**src/rtl/hit_pkg.sv**
```systemverilog
// Shared constants and event record layout for the key-hit capture path.
// Event records pack MSB-first as octave | note | length | time.
package hit_pkg;

  localparam int OCT_W         = 3;
  localparam int OCT_MIN_DEF   = 1;
  localparam int OCT_MAX_DEF   = 7;
  localparam int OCT_RESET_DEF = 4;

  function automatic int ev_width(input int nw, input int lw, input int ts_w);
    return OCT_W + nw + lw + ts_w;
  endfunction

endpackage

```
**src/rtl/hit_fifo.sv**
```systemverilog
// Synchronous first-word-fall-through FIFO; the head word is always visible on pop_data.
// Storage is not reset, only pointers and occupancy flags.
module hit_fifo #(
  parameter int WIDTH = 8,
  parameter int DEPTH = 16
) (
  input  logic                       clk,
  input  logic                       rst_n,
  input  logic                       push,
  input  logic [WIDTH-1:0]           push_data,
  input  logic                       pop,
  output logic [WIDTH-1:0]           pop_data,
  output logic                       full,
  output logic                       empty,
  output logic [$clog2(DEPTH+1)-1:0] count
);

  localparam int AW = $clog2(DEPTH);
  localparam int CW = $clog2(DEPTH + 1);

  logic [WIDTH-1:0] mem [DEPTH];
  logic [AW-1:0]    wr_ptr, rd_ptr;
  logic [CW-1:0]    cnt_q, cnt_nxt;
  logic             empty_q, full_q;
  logic             do_push, do_pop;

  // A pop frees a slot in the same cycle, so a full FIFO still accepts a push alongside it
  assign do_pop  = pop & ~empty_q;
  assign do_push = push & (~full_q | do_pop);

  always_comb begin
    cnt_nxt = cnt_q;
    case ({do_push, do_pop})
      2'b10:   cnt_nxt = cnt_q + 1'b1;
      2'b01:   cnt_nxt = cnt_q - 1'b1;
      default: cnt_nxt = cnt_q;
    endcase
  end

  always_ff @(posedge clk) begin
    if (!rst_n) begin
      wr_ptr  <= '0;
      rd_ptr  <= '0;
      cnt_q   <= '0;
      empty_q <= 1'b1;
      full_q  <= 1'b0;
    end else begin
      if (do_push) wr_ptr <= wr_ptr + 1'b1;
      if (do_pop)  rd_ptr <= rd_ptr + 1'b1;
      cnt_q   <= cnt_nxt;
      empty_q <= (cnt_nxt == '0);
      full_q  <= (cnt_nxt == CW'(DEPTH));
    end
  end

  always_ff @(posedge clk) begin
    if (do_push) mem[wr_ptr] <= push_data;
  end

  assign pop_data = mem[rd_ptr];
  assign full     = full_q;
  assign empty    = empty_q;
  assign count    = cnt_q;

endmodule

```
**src/rtl/hit_recorder.sv**
```systemverilog
// Key-hit capture: edge-detects octave, length and note keys and queues
// timestamped note events for the playback/scoring consumer.
module hit_recorder import hit_pkg::*; #(
  parameter int NOTE_KEYS = 7,
  parameter int LEN_KEYS  = 7,
  parameter int OCT_MIN   = OCT_MIN_DEF,
  parameter int OCT_MAX   = OCT_MAX_DEF,
  parameter int OCT_RESET = OCT_RESET_DEF,
  parameter int TS_W      = 32,
  parameter int DEPTH     = 16
) (
  input  logic                           clk,
  input  logic                           rst_n,
  input  logic                           en,
  input  logic                           oct_up,
  input  logic                           oct_down,
  input  logic [NOTE_KEYS-1:0]           note_key,
  input  logic [LEN_KEYS-1:0]            length_key,
  input  logic [TS_W-1:0]                system_clock,
  output logic [OCT_W-1:0]               octave,
  output logic [$clog2(LEN_KEYS)-1:0]    length,
  output logic                           ev_valid,
  input  logic                           ev_ready,
  output logic [OCT_W-1:0]               ev_octave,
  output logic [$clog2(NOTE_KEYS)-1:0]   ev_note,
  output logic [$clog2(LEN_KEYS)-1:0]    ev_length,
  output logic [TS_W-1:0]                ev_time,
  output logic [$clog2(DEPTH+1)-1:0]     count,
  output logic                           overflow,
  input  logic                           clr_ovf
);

  localparam int NW = $clog2(NOTE_KEYS);
  localparam int LW = $clog2(LEN_KEYS);
  localparam int EW = ev_width(NW, LW, TS_W);

  function automatic logic [NW-1:0] note_enc(input logic [NOTE_KEYS-1:0] v);
    note_enc = '0;
    for (int i = 0; i < NOTE_KEYS; i++) if (v[i]) note_enc = NW'(i);
  endfunction

  function automatic logic [LW-1:0] len_enc(input logic [LEN_KEYS-1:0] v);
    len_enc = '0;
    for (int i = 0; i < LEN_KEYS; i++) if (v[i]) len_enc = LW'(i);
  endfunction

  function automatic logic [OCT_W-1:0] oct_sat(input logic [OCT_W-1:0] cur,
                                               input logic up, input logic dn);
    oct_sat = cur;
    if (up && !dn && cur < OCT_W'(OCT_MAX))      oct_sat = cur + 1'b1;
    else if (dn && !up && cur > OCT_W'(OCT_MIN)) oct_sat = cur - 1'b1;
  endfunction

  logic                 oct_up_p1, oct_down_p1;
  logic [NOTE_KEYS-1:0] note_key_p1;
  logic [LEN_KEYS-1:0]  length_key_p1;
  logic                 up_rise, dn_rise;
  logic [NOTE_KEYS-1:0] note_rise;
  logic [LEN_KEYS-1:0]  len_rise;
  logic [OCT_W-1:0]     octave_q;
  logic [LW-1:0]        length_q;
  logic                 ovf_q;
  logic                 ev_vld_p0;
  logic [EW-1:0]        ev_data_p0;
  logic [EW-1:0]        head_data;
  logic                 fifo_full, fifo_empty, drop;

  // Stage p1: previous key samples, tracked regardless of en
  always_ff @(posedge clk) begin
    if (!rst_n) begin
      oct_up_p1     <= 1'b0;
      oct_down_p1   <= 1'b0;
      note_key_p1   <= '0;
      length_key_p1 <= '0;
    end else begin
      oct_up_p1     <= oct_up;
      oct_down_p1   <= oct_down;
      note_key_p1   <= note_key;
      length_key_p1 <= length_key;
    end
  end

  // Stage p0: gated rising edges; the event snapshots octave/length before this cycle's update
  assign up_rise    = en & oct_up   & ~oct_up_p1;
  assign dn_rise    = en & oct_down & ~oct_down_p1;
  assign note_rise  = {NOTE_KEYS{en}} & note_key   & ~note_key_p1;
  assign len_rise   = {LEN_KEYS{en}}  & length_key & ~length_key_p1;
  assign ev_vld_p0  = |note_rise;
  assign ev_data_p0 = {octave_q, note_enc(note_rise), length_q, system_clock};
  assign drop       = ev_vld_p0 & fifo_full & ~ev_ready;

  always_ff @(posedge clk) begin
    if (!rst_n) begin
      octave_q <= OCT_W'(OCT_RESET);
      length_q <= '0;
      ovf_q    <= 1'b0;
    end else begin
      octave_q <= oct_sat(octave_q, up_rise, dn_rise);
      if (|len_rise) length_q <= len_enc(len_rise);
      if (drop)         ovf_q <= 1'b1;
      else if (clr_ovf) ovf_q <= 1'b0;
    end
  end

  hit_fifo #(
    .WIDTH (EW),
    .DEPTH (DEPTH)
  ) u_fifo (
    .clk       (clk),
    .rst_n     (rst_n),
    .push      (ev_vld_p0),
    .push_data (ev_data_p0),
    .pop       (ev_ready),
    .pop_data  (head_data),
    .full      (fifo_full),
    .empty     (fifo_empty),
    .count     (count)
  );

  assign {ev_octave, ev_note, ev_length, ev_time} = head_data;
  assign ev_valid = ~fifo_empty;
  assign octave   = octave_q;
  assign length   = length_q;
  assign overflow = ovf_q;

endmodule

```
**config.mk**
```make
export PLATFORM = asap7
export DESIGN_NAME = hit_recorder
export DESIGN_NICKNAME = d
export VERILOG_FILES = /design/src/rtl/hit_pkg.sv /design/src/rtl/hit_fifo.sv /design/src/rtl/hit_recorder.sv
export SDC_FILE = /design/constraint.sdc
export NUM_CORES = 1
export LEC_CHECK = 0
export BUFFER_PORTS_ARGS = -buffer_cell BUFx2_ASAP7_75t_R
export CORE_ASPECT_RATIO = 2
export CORE_MARGIN = 2.5
export CORE_UTILIZATION = 65
export CORNER = TC
export DETAILED_ROUTE_END_ITERATION = 16
export PLACE_DENSITY_LB_ADDON = 0.25
export SLEW_MARGIN = 20
export SYNTH_ARGS = -nofsm -noshare
export SYNTH_HDL_FRONTEND = slang
export SYNTH_HIERARCHICAL = 1
export SYNTH_MINIMUM_KEEP_SIZE = 0
export SYNTH_SLANG_ARGS = --single-unit
```
**constraint.sdc**
```tcl
# times in ps, capacitances in fF
create_clock -name clk -period 970 [get_ports clk]
set_input_delay 145.5 -clock clk [delete_from_list [all_inputs] [get_ports clk]]
set_output_delay 145.5 -clock clk [all_outputs]
set_load 2 [all_outputs]
```
# Word-level counts from Yosys, hierarchy flattened
# Memory sizes are Yosys's and may differ from the RTL's. A register that Yosys moved wholly into a read port is not among the register bits.
# Cells that the tools add are included.
# classes
muxes	21
mul	0
n_reduce_logical	11
order_cmp	2
eq_ne	3
div_mod_pow	0
add_sub_neg	6
shift	0
bitwise_logic	20
# op_table
cell	count
3-bit 2-to-1 mux	12
7-bit bitwise AND	4
7-bit inverter	2
7-bit OR reduction	2
5-bit case mux with 2 select lines	1
4-bit by 1-bit adder with 4-bit output, second input constant	2
1-bit bitwise AND	8
4-bit 2-to-1 mux	2
1-bit 2-to-1 mux	6
5-bit by 1-bit adder with 5-bit output, second input constant	1
5-bit == test, second input constant	1
5-bit logical NOT	1
1-bit inverter	5
5-bit by 1-bit subtractor with 5-bit output, second input constant	1
1-bit logical AND	4
2-bit nonzero test	2
3-bit by 1-bit adder with 3-bit output, second input constant	1
3-bit by 1-bit greater-than comparator with 1-bit output, second input constant	1
3-bit less-than comparator, second input constant	1
3-bit by 1-bit subtractor with 3-bit output, second input constant	1
2-bit by 1-bit == test with 1-bit output, second input constant	1
2-bit == test, second input constant	1
1-bit logical NOT	2
1-bit OR	1
# word_totals
register_bits	38
out_inout_bits	54
latchBits	0
mem_bits_rw	656
n_memories	1
rom_bits	0
# memory_table
name	words	word_bits	rd	rd_ports_with_merged_regs	write_ports	line	rtl
u_fifo.mem	16	41	1	1	1	hit_fifo.sv:21	logic [WIDTH-1:0] mem [DEPTH];

# Longest topological paths before layout
# Gate-level depths: netlist of run 1.
# logic_depth
word_depth	8
mapped_depth	13
mapped_depth_nobuf	12

# Cells and area by module
# The synthesis of run 1 kept the hierarchy.
# by_module_without_submodules
mod	area_each_um2	seq_area_each_um2	instances	cells_each
hit_fifo	453.628	196.830	1	3643
hit_recorder	15.571	6.707	1	122

# Least setup slack after synthesis of run 1
# OpenSTA, ideal clock, no wires.
# synth_path
path_type	input to register
from	input note_key[5]
to	register u_fifo.full_q, in the netlist u_fifo/full
path_stages	13
arrival_ps	479.1
t_required_ps	949.5
n_path_buf	1
slack_ps	470.4
path_cell_list	AO22x2 -> AO21x2 -> OR3x2 -> BUFx2 -> INVx1 -> NAND2x1 -> INVx1 -> FAx1 -> INVx1 -> AND5x1 -> OR4x1 -> OA21x2 -> AND4x1
# synth_via
elab_chain_len	7
# synth_rtl
element	line	rtl
start, declared	hit_recorder.sv:17	input logic [NOTE_KEYS-1:0] note_key,
7-bit bitwise AND * (2 in a row)	hit_recorder.sv:86	assign note_rise = {NOTE_KEYS{en}} & note_key & ~note_key_p1;
7-bit OR reduction *	hit_recorder.sv:88	assign ev_vld_p0 = |note_rise;
named net ev_vld_p0	hit_recorder.sv:63	logic ev_vld_p0;
1-bit bitwise AND *	hit_fifo.sv:29	assign do_push = push & (~full_q | do_pop);
2-bit by 1-bit == test with 1-bit output or 2-bit == test (tied branches)	hit_fifo.sv:33	case ({do_push, do_pop})
5-bit case mux with 2 select lines *	hit_fifo.sv:33	
5-bit == test *	hit_fifo.sv:52	full_q <= (cnt_nxt == CW'(DEPTH));
end signal, assigned	hit_fifo.sv:52	
end, declared	hit_fifo.sv:24	logic empty_q, full_q;
# The timed path passes the listed nets; every way through them passes the cells marked *.
# A chain may end at the register's enable or synchronous reset.

==> results of run 1 <==
worst max-delay path, cell delays in order, from the launching register on:
cell and delay (ps):
DFFHQNx3 115, INVx4 100, BUFx3 77, OA211x2 61, OR3x1 31, AND3x1 18
AO21x1 26, BUFx2 25
metal layers:
metal / routed length [um] / track usage (%) / share of wire (%)
M7: 0 / 0 / 0
M6: 0 / 0 / 0
M5: 184 / 1.64 / 1.9
M4: 896 / 2.06 / 9.4
M3: 5080 / 24.5 / 53
M2: 3340 / 22.5 / 35
stage by stage:
step / setup slack, ps / utilization (%)
after global placement: 317 / 64.8
final: 203 / 67.1
after CTS: 219 / 67.0
after global routing: 189 / 67.1
after floorplan: 470 / -
after detailed placement: 307 / 64.9
flip-flops by register name, summed over array words and instances (netlist names), named ones only:
register,flops
length,3
length_key_p1,7
note_key_p1,7
oct_down_p1,1
oct_up_p1,1
octave,3
overflow,1
u_fifo/count,5
u_fifo/empty,1
u_fifo/full,1
u_fifo/mem,656
u_fifo/rd_ptr,4
u_fifo/wr_ptr,4
path summary, 6_finish.rpt:
| kind | startpoint | endpoint | depth (start not counted) |
|---|---|---|---|
| setup / recovery | register | ev_time[19] | 7 |
| hold / removal | note_key[0] | note_key_p1[0] | 2 |
| setup reg to reg | note_key_p1[6] | u_fifo/mem[0][34] | 8 |
| hold reg to reg | u_fifo/mem[15][27] | u_fifo/mem[15][27] | 2 |
layout make-up:
cell class | instances | share of cell area (%)
Tap cell | 278 | 1.70
Clock inverter | 10 | 0.171
Sequential cell | 698 | 42.6
Inverter | 321 | 2.97
Multi-Input combinational cell | 2410 | 46.9
Clock buffer | 47 | 2.85
Timing Repair Buffer | 146 | 2.80
placed cells by master, fill, tap and decap left out, types with 6 or more instances in the layout:
cell type,netlist,routed
AO21x1,778,778
DFFHQNx1,698,694
NOR2x1,574,574
INVx1,320,316
NAND2x1,312,312
OA211x2,295,295
BUFx2,232,106
OA21x2,87,87
OR3x1,87,87
AND2x2,81,81
AND3x1,68,68
OAI21x1,45,45
OR2x2,43,43
BUFx16f,0,32
BUFx3,78,25
AO22x1,8,8
AND4x1,8,8
BUFx10,0,8
INVx3,0,8
XNOR2x2,7,7
BUFx6f,11,7
BUFx24,0,6
cell families after synthesis:
kind of cell,count (synthesis),share of synthesized area (%)
compound gates,1223,25.4
simple gates,1178,22.0
flops,698,43.4
buf+inv,657,8.92
xor+xnor,8,0.273
fa+ha+maj,1,0.0435
power by group through the flow:
stage	Sequential [uW]	Combinational [uW]	Clock (uW)
floorplan	1370	760	0
global placement	1380	821	0
detailed placement	1390	834	0
CTS	1350	839	592
global route	1360	884	613
finish	1350	842	589
cell usage after synthesis (5+ instances only):
cell      number  area [sq um]
AND4x1         8         0.816
OR2x2         43          3.76
OA211x2      295          34.4
XNOR2x2        7          1.12
NOR2x1       574          50.2
OAI21x1       45          5.25
BUFx4f        10          1.17
INVx1        320          14.0
AND2x2        81          7.09
BUFx3         78          6.82
OR3x1         87          7.61
DFFHQNx1     698           204
BUFx2        232          16.9
OA21x2        87          8.88
AO32x1         5         0.583
BUFx12f        5          1.31
AO21x1       778          68.1
AND3x1        68          5.95
AO22x1         8          1.05
BUFx6f        11          1.60
NAND2x1      312          27.3
==> results.py, run 1 <==
metrics = {
    "pwr": {
        "finalPower_uw": 2780,
        "combinationalPowerShare_pct": 30.2,
        "p_sw_share_pct": 28.6,
        "netSwitchingPower_uw": 797,
        "p_int_uw": 1990,
        "clock_power_share_pct": 21.1,
        "powerDensity_nw_per_um2": 5830,
        "peakVddDrop_mv": 2.37,
        "power_frac_seq_pct": 48.6,
        "p_leak_uw": 0.428,
    },
    "yosys": {
        "yosysSeqAreaShare_pct": 43.4,
        "yosys_warnings": 33,
        "syn_area_per_cell_sq_um": 0.125,
        "synth_area_sq_um": 469,
        "syn_nets": 3819,
        "synth_flop_cell": "DFFHQNx1",
        "ys_ff_latch": 698,
        "yosysUniqueCellTypes": 34,
        "synthCells": 3765,
        "async_flop_share_pct": 0,
    },
    "sta": {
        "rsz0062_at_grt": "false",
        "tightest_slew_ps": 330,
        "fin_worst_skew_ps": 13.7,
        "holdWs_ps": 57.9,
        "fin_tns_setup_ps": 0,
        "period_share_pct": 79.1,
        "drv_slew": 36,
        "setup_viol": 0,
        "fin_crit_ps": 767,
        "clock.fmax_mhz": 1300,
        "hold_viol_final": 0,
        "relSlewSlack_pct": -3.15,
    },
    "placed_design": {
        "dp_hpwl_um": 5760,
        "gp_congestion": 0.566,
        "dpl_cell_area_sq_um": 462,
        "port_buffers": 106,
        "placed_cells": 3850,
    },
    "cts": {
        "cts_sinks": 698,
        "clock_path_buffers": 3,
        "clk_latency_ps": 107,
        "numCtsBuffers": 31,
        "cts_root_buffer": "BUFx8",
        "htree_num_levels": 1,
        "cts_setup_buffers": 0,
        "clkTransAtPathRegs_ps": 25,
        "cts_tree": "done",
        "hold_buffers": 0,
        "cts-resized-gates": 0,
    },
    "drt": {
        "drt-initial-drc-count": 761,
        "drcViolationCount": 0,
        "viasPerCell": 7.77,
        "drtAntennaViolNets": 0,
        "wirelength_um": 9500,
        "wl_per_cell_um": 2.43,
        "drt-pass1-iter-count": 4,
        "vias": 30400,
    },
    "finish": {
        "area_growth_pct": 1.76,
        "multi_input_area_sq_um": 224,
        "n_antenna_cell": 0,
        "fill_cells": 3686,
        "final_net_count": 3662,
        "fin_cells": 3910,
        "final_layout_size_suffix_gt1_share_pct": 20.2,
        "final_design_area_no_fill_sq_um": 477,
        "regArea_sq_um": 204,
    },
    "die": {
        "core.rowCount": 139,
        "start_util_pct": 66.0,
        "die_area_sq_um": 1030,
        "die_h_um": 43.0,
        "die_w_um": 24.0,
        "num_io_pins": 107,
        "coreArea_sq_um": 711,
    },
    "grt": {
        "overflow": 0,
        "grt_max_degree": 152,
        "grt_usage_pct": 10.6,
        "grt_pass1_wl_um": 14600,
        "grt_pass1_vias": 28500,
    },
    "outcome": {
        "violations": "max-slew violations",
        "status": "finished with violations",
    },
    "job": {
        "drv_cap": 0,
    },
    "setup_path": {
        "required_ps": 825,
        "end_kind": "output port",
        "start_kind": "register",
        "r2r_slack_ps": 411,
        "arrival_ps": 622,
        "path_max_fanout": 82,
        "worst-setup-path-type": "register to output port",
    },
    "worst_hold_path": {
        "hold_path_class": "input pin to register",
    },
}
Power figures use the tool's default switching activity.
==> run 2: changes to the inputs <==
--- a/config.mk
+++ b/config.mk
@@ -8,7 +8,7 @@
 export BUFFER_PORTS_ARGS = -buffer_cell BUFx2_ASAP7_75t_R
 export CORE_ASPECT_RATIO = 2
 export CORE_MARGIN = 2.5
-export CORE_UTILIZATION = 65
+export CORE_UTILIZATION = 62
 export CORNER = TC
 export DETAILED_ROUTE_END_ITERATION = 16
 export PLACE_DENSITY_LB_ADDON = 0.25
==> constraint.sdc (replaced) <==
# times in ps, capacitances in fF
create_clock -name clk -period 805 [get_ports clk]
set_input_delay 120.75 -clock clk [delete_from_list [all_inputs] [get_ports clk]]
set_output_delay 120.75 -clock clk [all_outputs]
set_load 2 [all_outputs]
==> run 2 against run 1 <==
The flow now finishes without violations. Die area is 4.1% higher. Register-to-register slack worse by 130 ps. Combinational power grew 21%. Hold slack got worse by 23 ps. Non-clock buffer count up 4. Via count up 1.2%. First-iteration DRC count rose by 7.5%. Total power up 18%. Setup slack got worse by 100 ps. Utilization fell by 3.4 points. Largest cell class unchanged.
==> results.py, run 2 (synthesis results as in run 1) <==
metrics = {
    "grt": {
        "use_m4_pct": 1.78,
        "grt_pass1_vias": 29100,
        "use_m3_pct": 24.4,
        "grt_max_degree": 159,
        "overflow": 0,
        "grt_use_m2_pct": 22.6,
        "grt_pass1_wl_um": 15000,
        "top_usage_layer": "M3",
        "grt_usage_pct": 10.5,
    },
    "setup_path": {
        "slowest_stage": "DFFHQNx3",
        "path_max_fanout": 84,
        "slowest_delay_ps": 98,
        "end_kind": "output port",
        "start_kind": "register",
        "worst-setup-path-type": "register to output port",
        "arrival_ps": 584,
        "required_ps": 684,
        "path_cells": "BUFx10 > BUFx24 > OA211x2 > OR3x1 > AND3x1 > AO21x1 > BUFx2",
        "cp_top_family": "buffers and inverters",
        "r2r_slack_ps": 277,
        "critical_path_buf_inv_count": 3,
    },
    "drt": {
        "drt-pass1-iter-count": 4,
        "wirelength_um": 9730,
        "drcViolationCount": 0,
        "drt-initial-drc-count": 818,
        "drtAntennaViolNets": 0,
        "wl_per_cell_um": 2.48,
        "viasPerCell": 7.85,
        "vias": 30800,
    },
    "cts": {
        "cts_tree": "done",
        "clock_path_buffers": 3,
        "hold_buffers": 0,
        "cts_root_buffer": "BUFx8",
        "cts_setup_buffers": 0,
        "cts-resized-gates": 0,
        "htree_num_levels": 1,
        "cts_sinks": 698,
        "numCtsBuffers": 31,
        "clk_latency_ps": 107,
        "clkTransAtPathRegs_ps": 21,
    },
    "finish": {
        "reg_top3": "u_fifo/mem (656), length_key_p1 (7), note_key_p1 (7)",
        "final_net_count": 3666,
        "fin_util_pct": 63.7,
        "regArea_sq_um": 204,
        "largest-register": "u_fifo/mem",
        "final_layout_size_suffix_gt1_share_pct": 20.2,
        "area_growth_pct": 1.68,
        "final_common_cell": "AO21x1",
        "final_cell_mix": "AO21x1 (778), DFFHQNx1 (694), NOR2x1 (574)",
        "n_antenna_cell": 0,
        "largest_reg_flops": 656,
        "multi_input_area_sq_um": 224,
        "final_design_area_no_fill_sq_um": 477,
        "fill_cells": 3787,
    },
    "sta": {
        "fin_crit_ps": 704,
        "drv_slew": 0,
        "setup_viol": 0,
        "rsz0062_at_grt": "false",
        "period_share_pct": 87.5,
        "hold_viol_final": 0,
        "fin_worst_skew_ps": 14.1,
        "tightest_slew_ps": 233,
        "fin_tns_setup_ps": 0,
        "clock.fmax_mhz": 1420,
        "relSlewSlack_pct": 27.3,
        "setup_slack_ps": 101,
    },
    "die": {
        "die_area_sq_um": 1070,
        "coreArea_sq_um": 748,
        "core.rowCount": 143,
        "die_w_um": 24.5,
        "die_h_um": 43.9,
        "start_util_pct": 62.7,
        "num_io_pins": 107,
    },
    "placed_design": {
        "dpl_cell_area_sq_um": 462,
        "dp_hpwl_um": 5870,
        "port_buffers": 106,
        "gp_congestion": 0.552,
        "preCtsSetupSlack_ps": 192,
    },
    "pwr": {
        "powerDensity_nw_per_um2": 6910,
        "peakVddDrop_mv": 2.85,
        "p_leak_uw": 0.429,
    },
    "outcome": {
        "status": "finished, final reports clean",
    },
    "worst_hold_path": {
        "hold_path_class": "input pin to register",
    },
    "job": {
        "drv_cap": 0,
    },
}
==> run 2: changes by cell type in the layout (fill, tap and decap cells not counted), sizes merged <==
cell	before	now
INV	331	327
BUF	193	197
==> run 2: path summary, 6_finish.rpt <==
check | from | endpoint | cells past startpoint
max reg2reg | note_key_p1[6] | u_fifo/mem[0][37] | 8
min reg2reg | u_fifo/mem[15][0] | u_fifo/mem[15][0] | 2
max | register | ev_time[11] | 7
min | note_key[0] | note_key_p1[0] | 2
==> run 2: where the power goes <==
group | total (uW) | internal (uW) | switching, uW | leakage [uW]
registers | 1630 | 1450 | 179 | 0.154
logic | 1020 | 584 | 441 | 0.256
clock network | 640 | 306 | 334 | 0.0185
==> run 2: routing by layer <==
metal	vias to the layer above	part of all wire, %	wire (um)
M1	12100	-	-
M2	16900	35	3380
M3	1676	54	5260
M4	132	9.4	912
M5	2	1.8	179
M6	2	0	0
M7	-	0.031	3
==> run 2: area by class of cell <==
class	instances	area share [%]
Clock buffer	47	2.46
Sequential cell	698	42.7
Inverter	321	2.97
Multi-Input combinational cell	2410	46.9
Clock inverter	6	0.0978
Tap cell	286	1.75
Timing Repair Buffer	150	3.14
==> run 2: metrics by stage <==
stage / power [uW] / instances / hold WS, ps
finish: 3290 / 3918 / 34.7
global route: 3380 / 3918 / 25.4
CTS: 3290 / 3912 / 27.7
detailed placement: 2680 / 3859 / 64.5
global placement: 2660 / 3859 / 61.8
floorplan: 2560 / 3765 / 63.6
==> run 2: worst register-to-register path, stage delays in order, from the launching register on <==
cell and delay (ps):
DFFHQNx1 59, AND3x1 32, AO21x2 41, OR3x2 44, AND4x1 109, AND3x2 114, BUFx3 73, NOR2x1 18
AO21x1 24
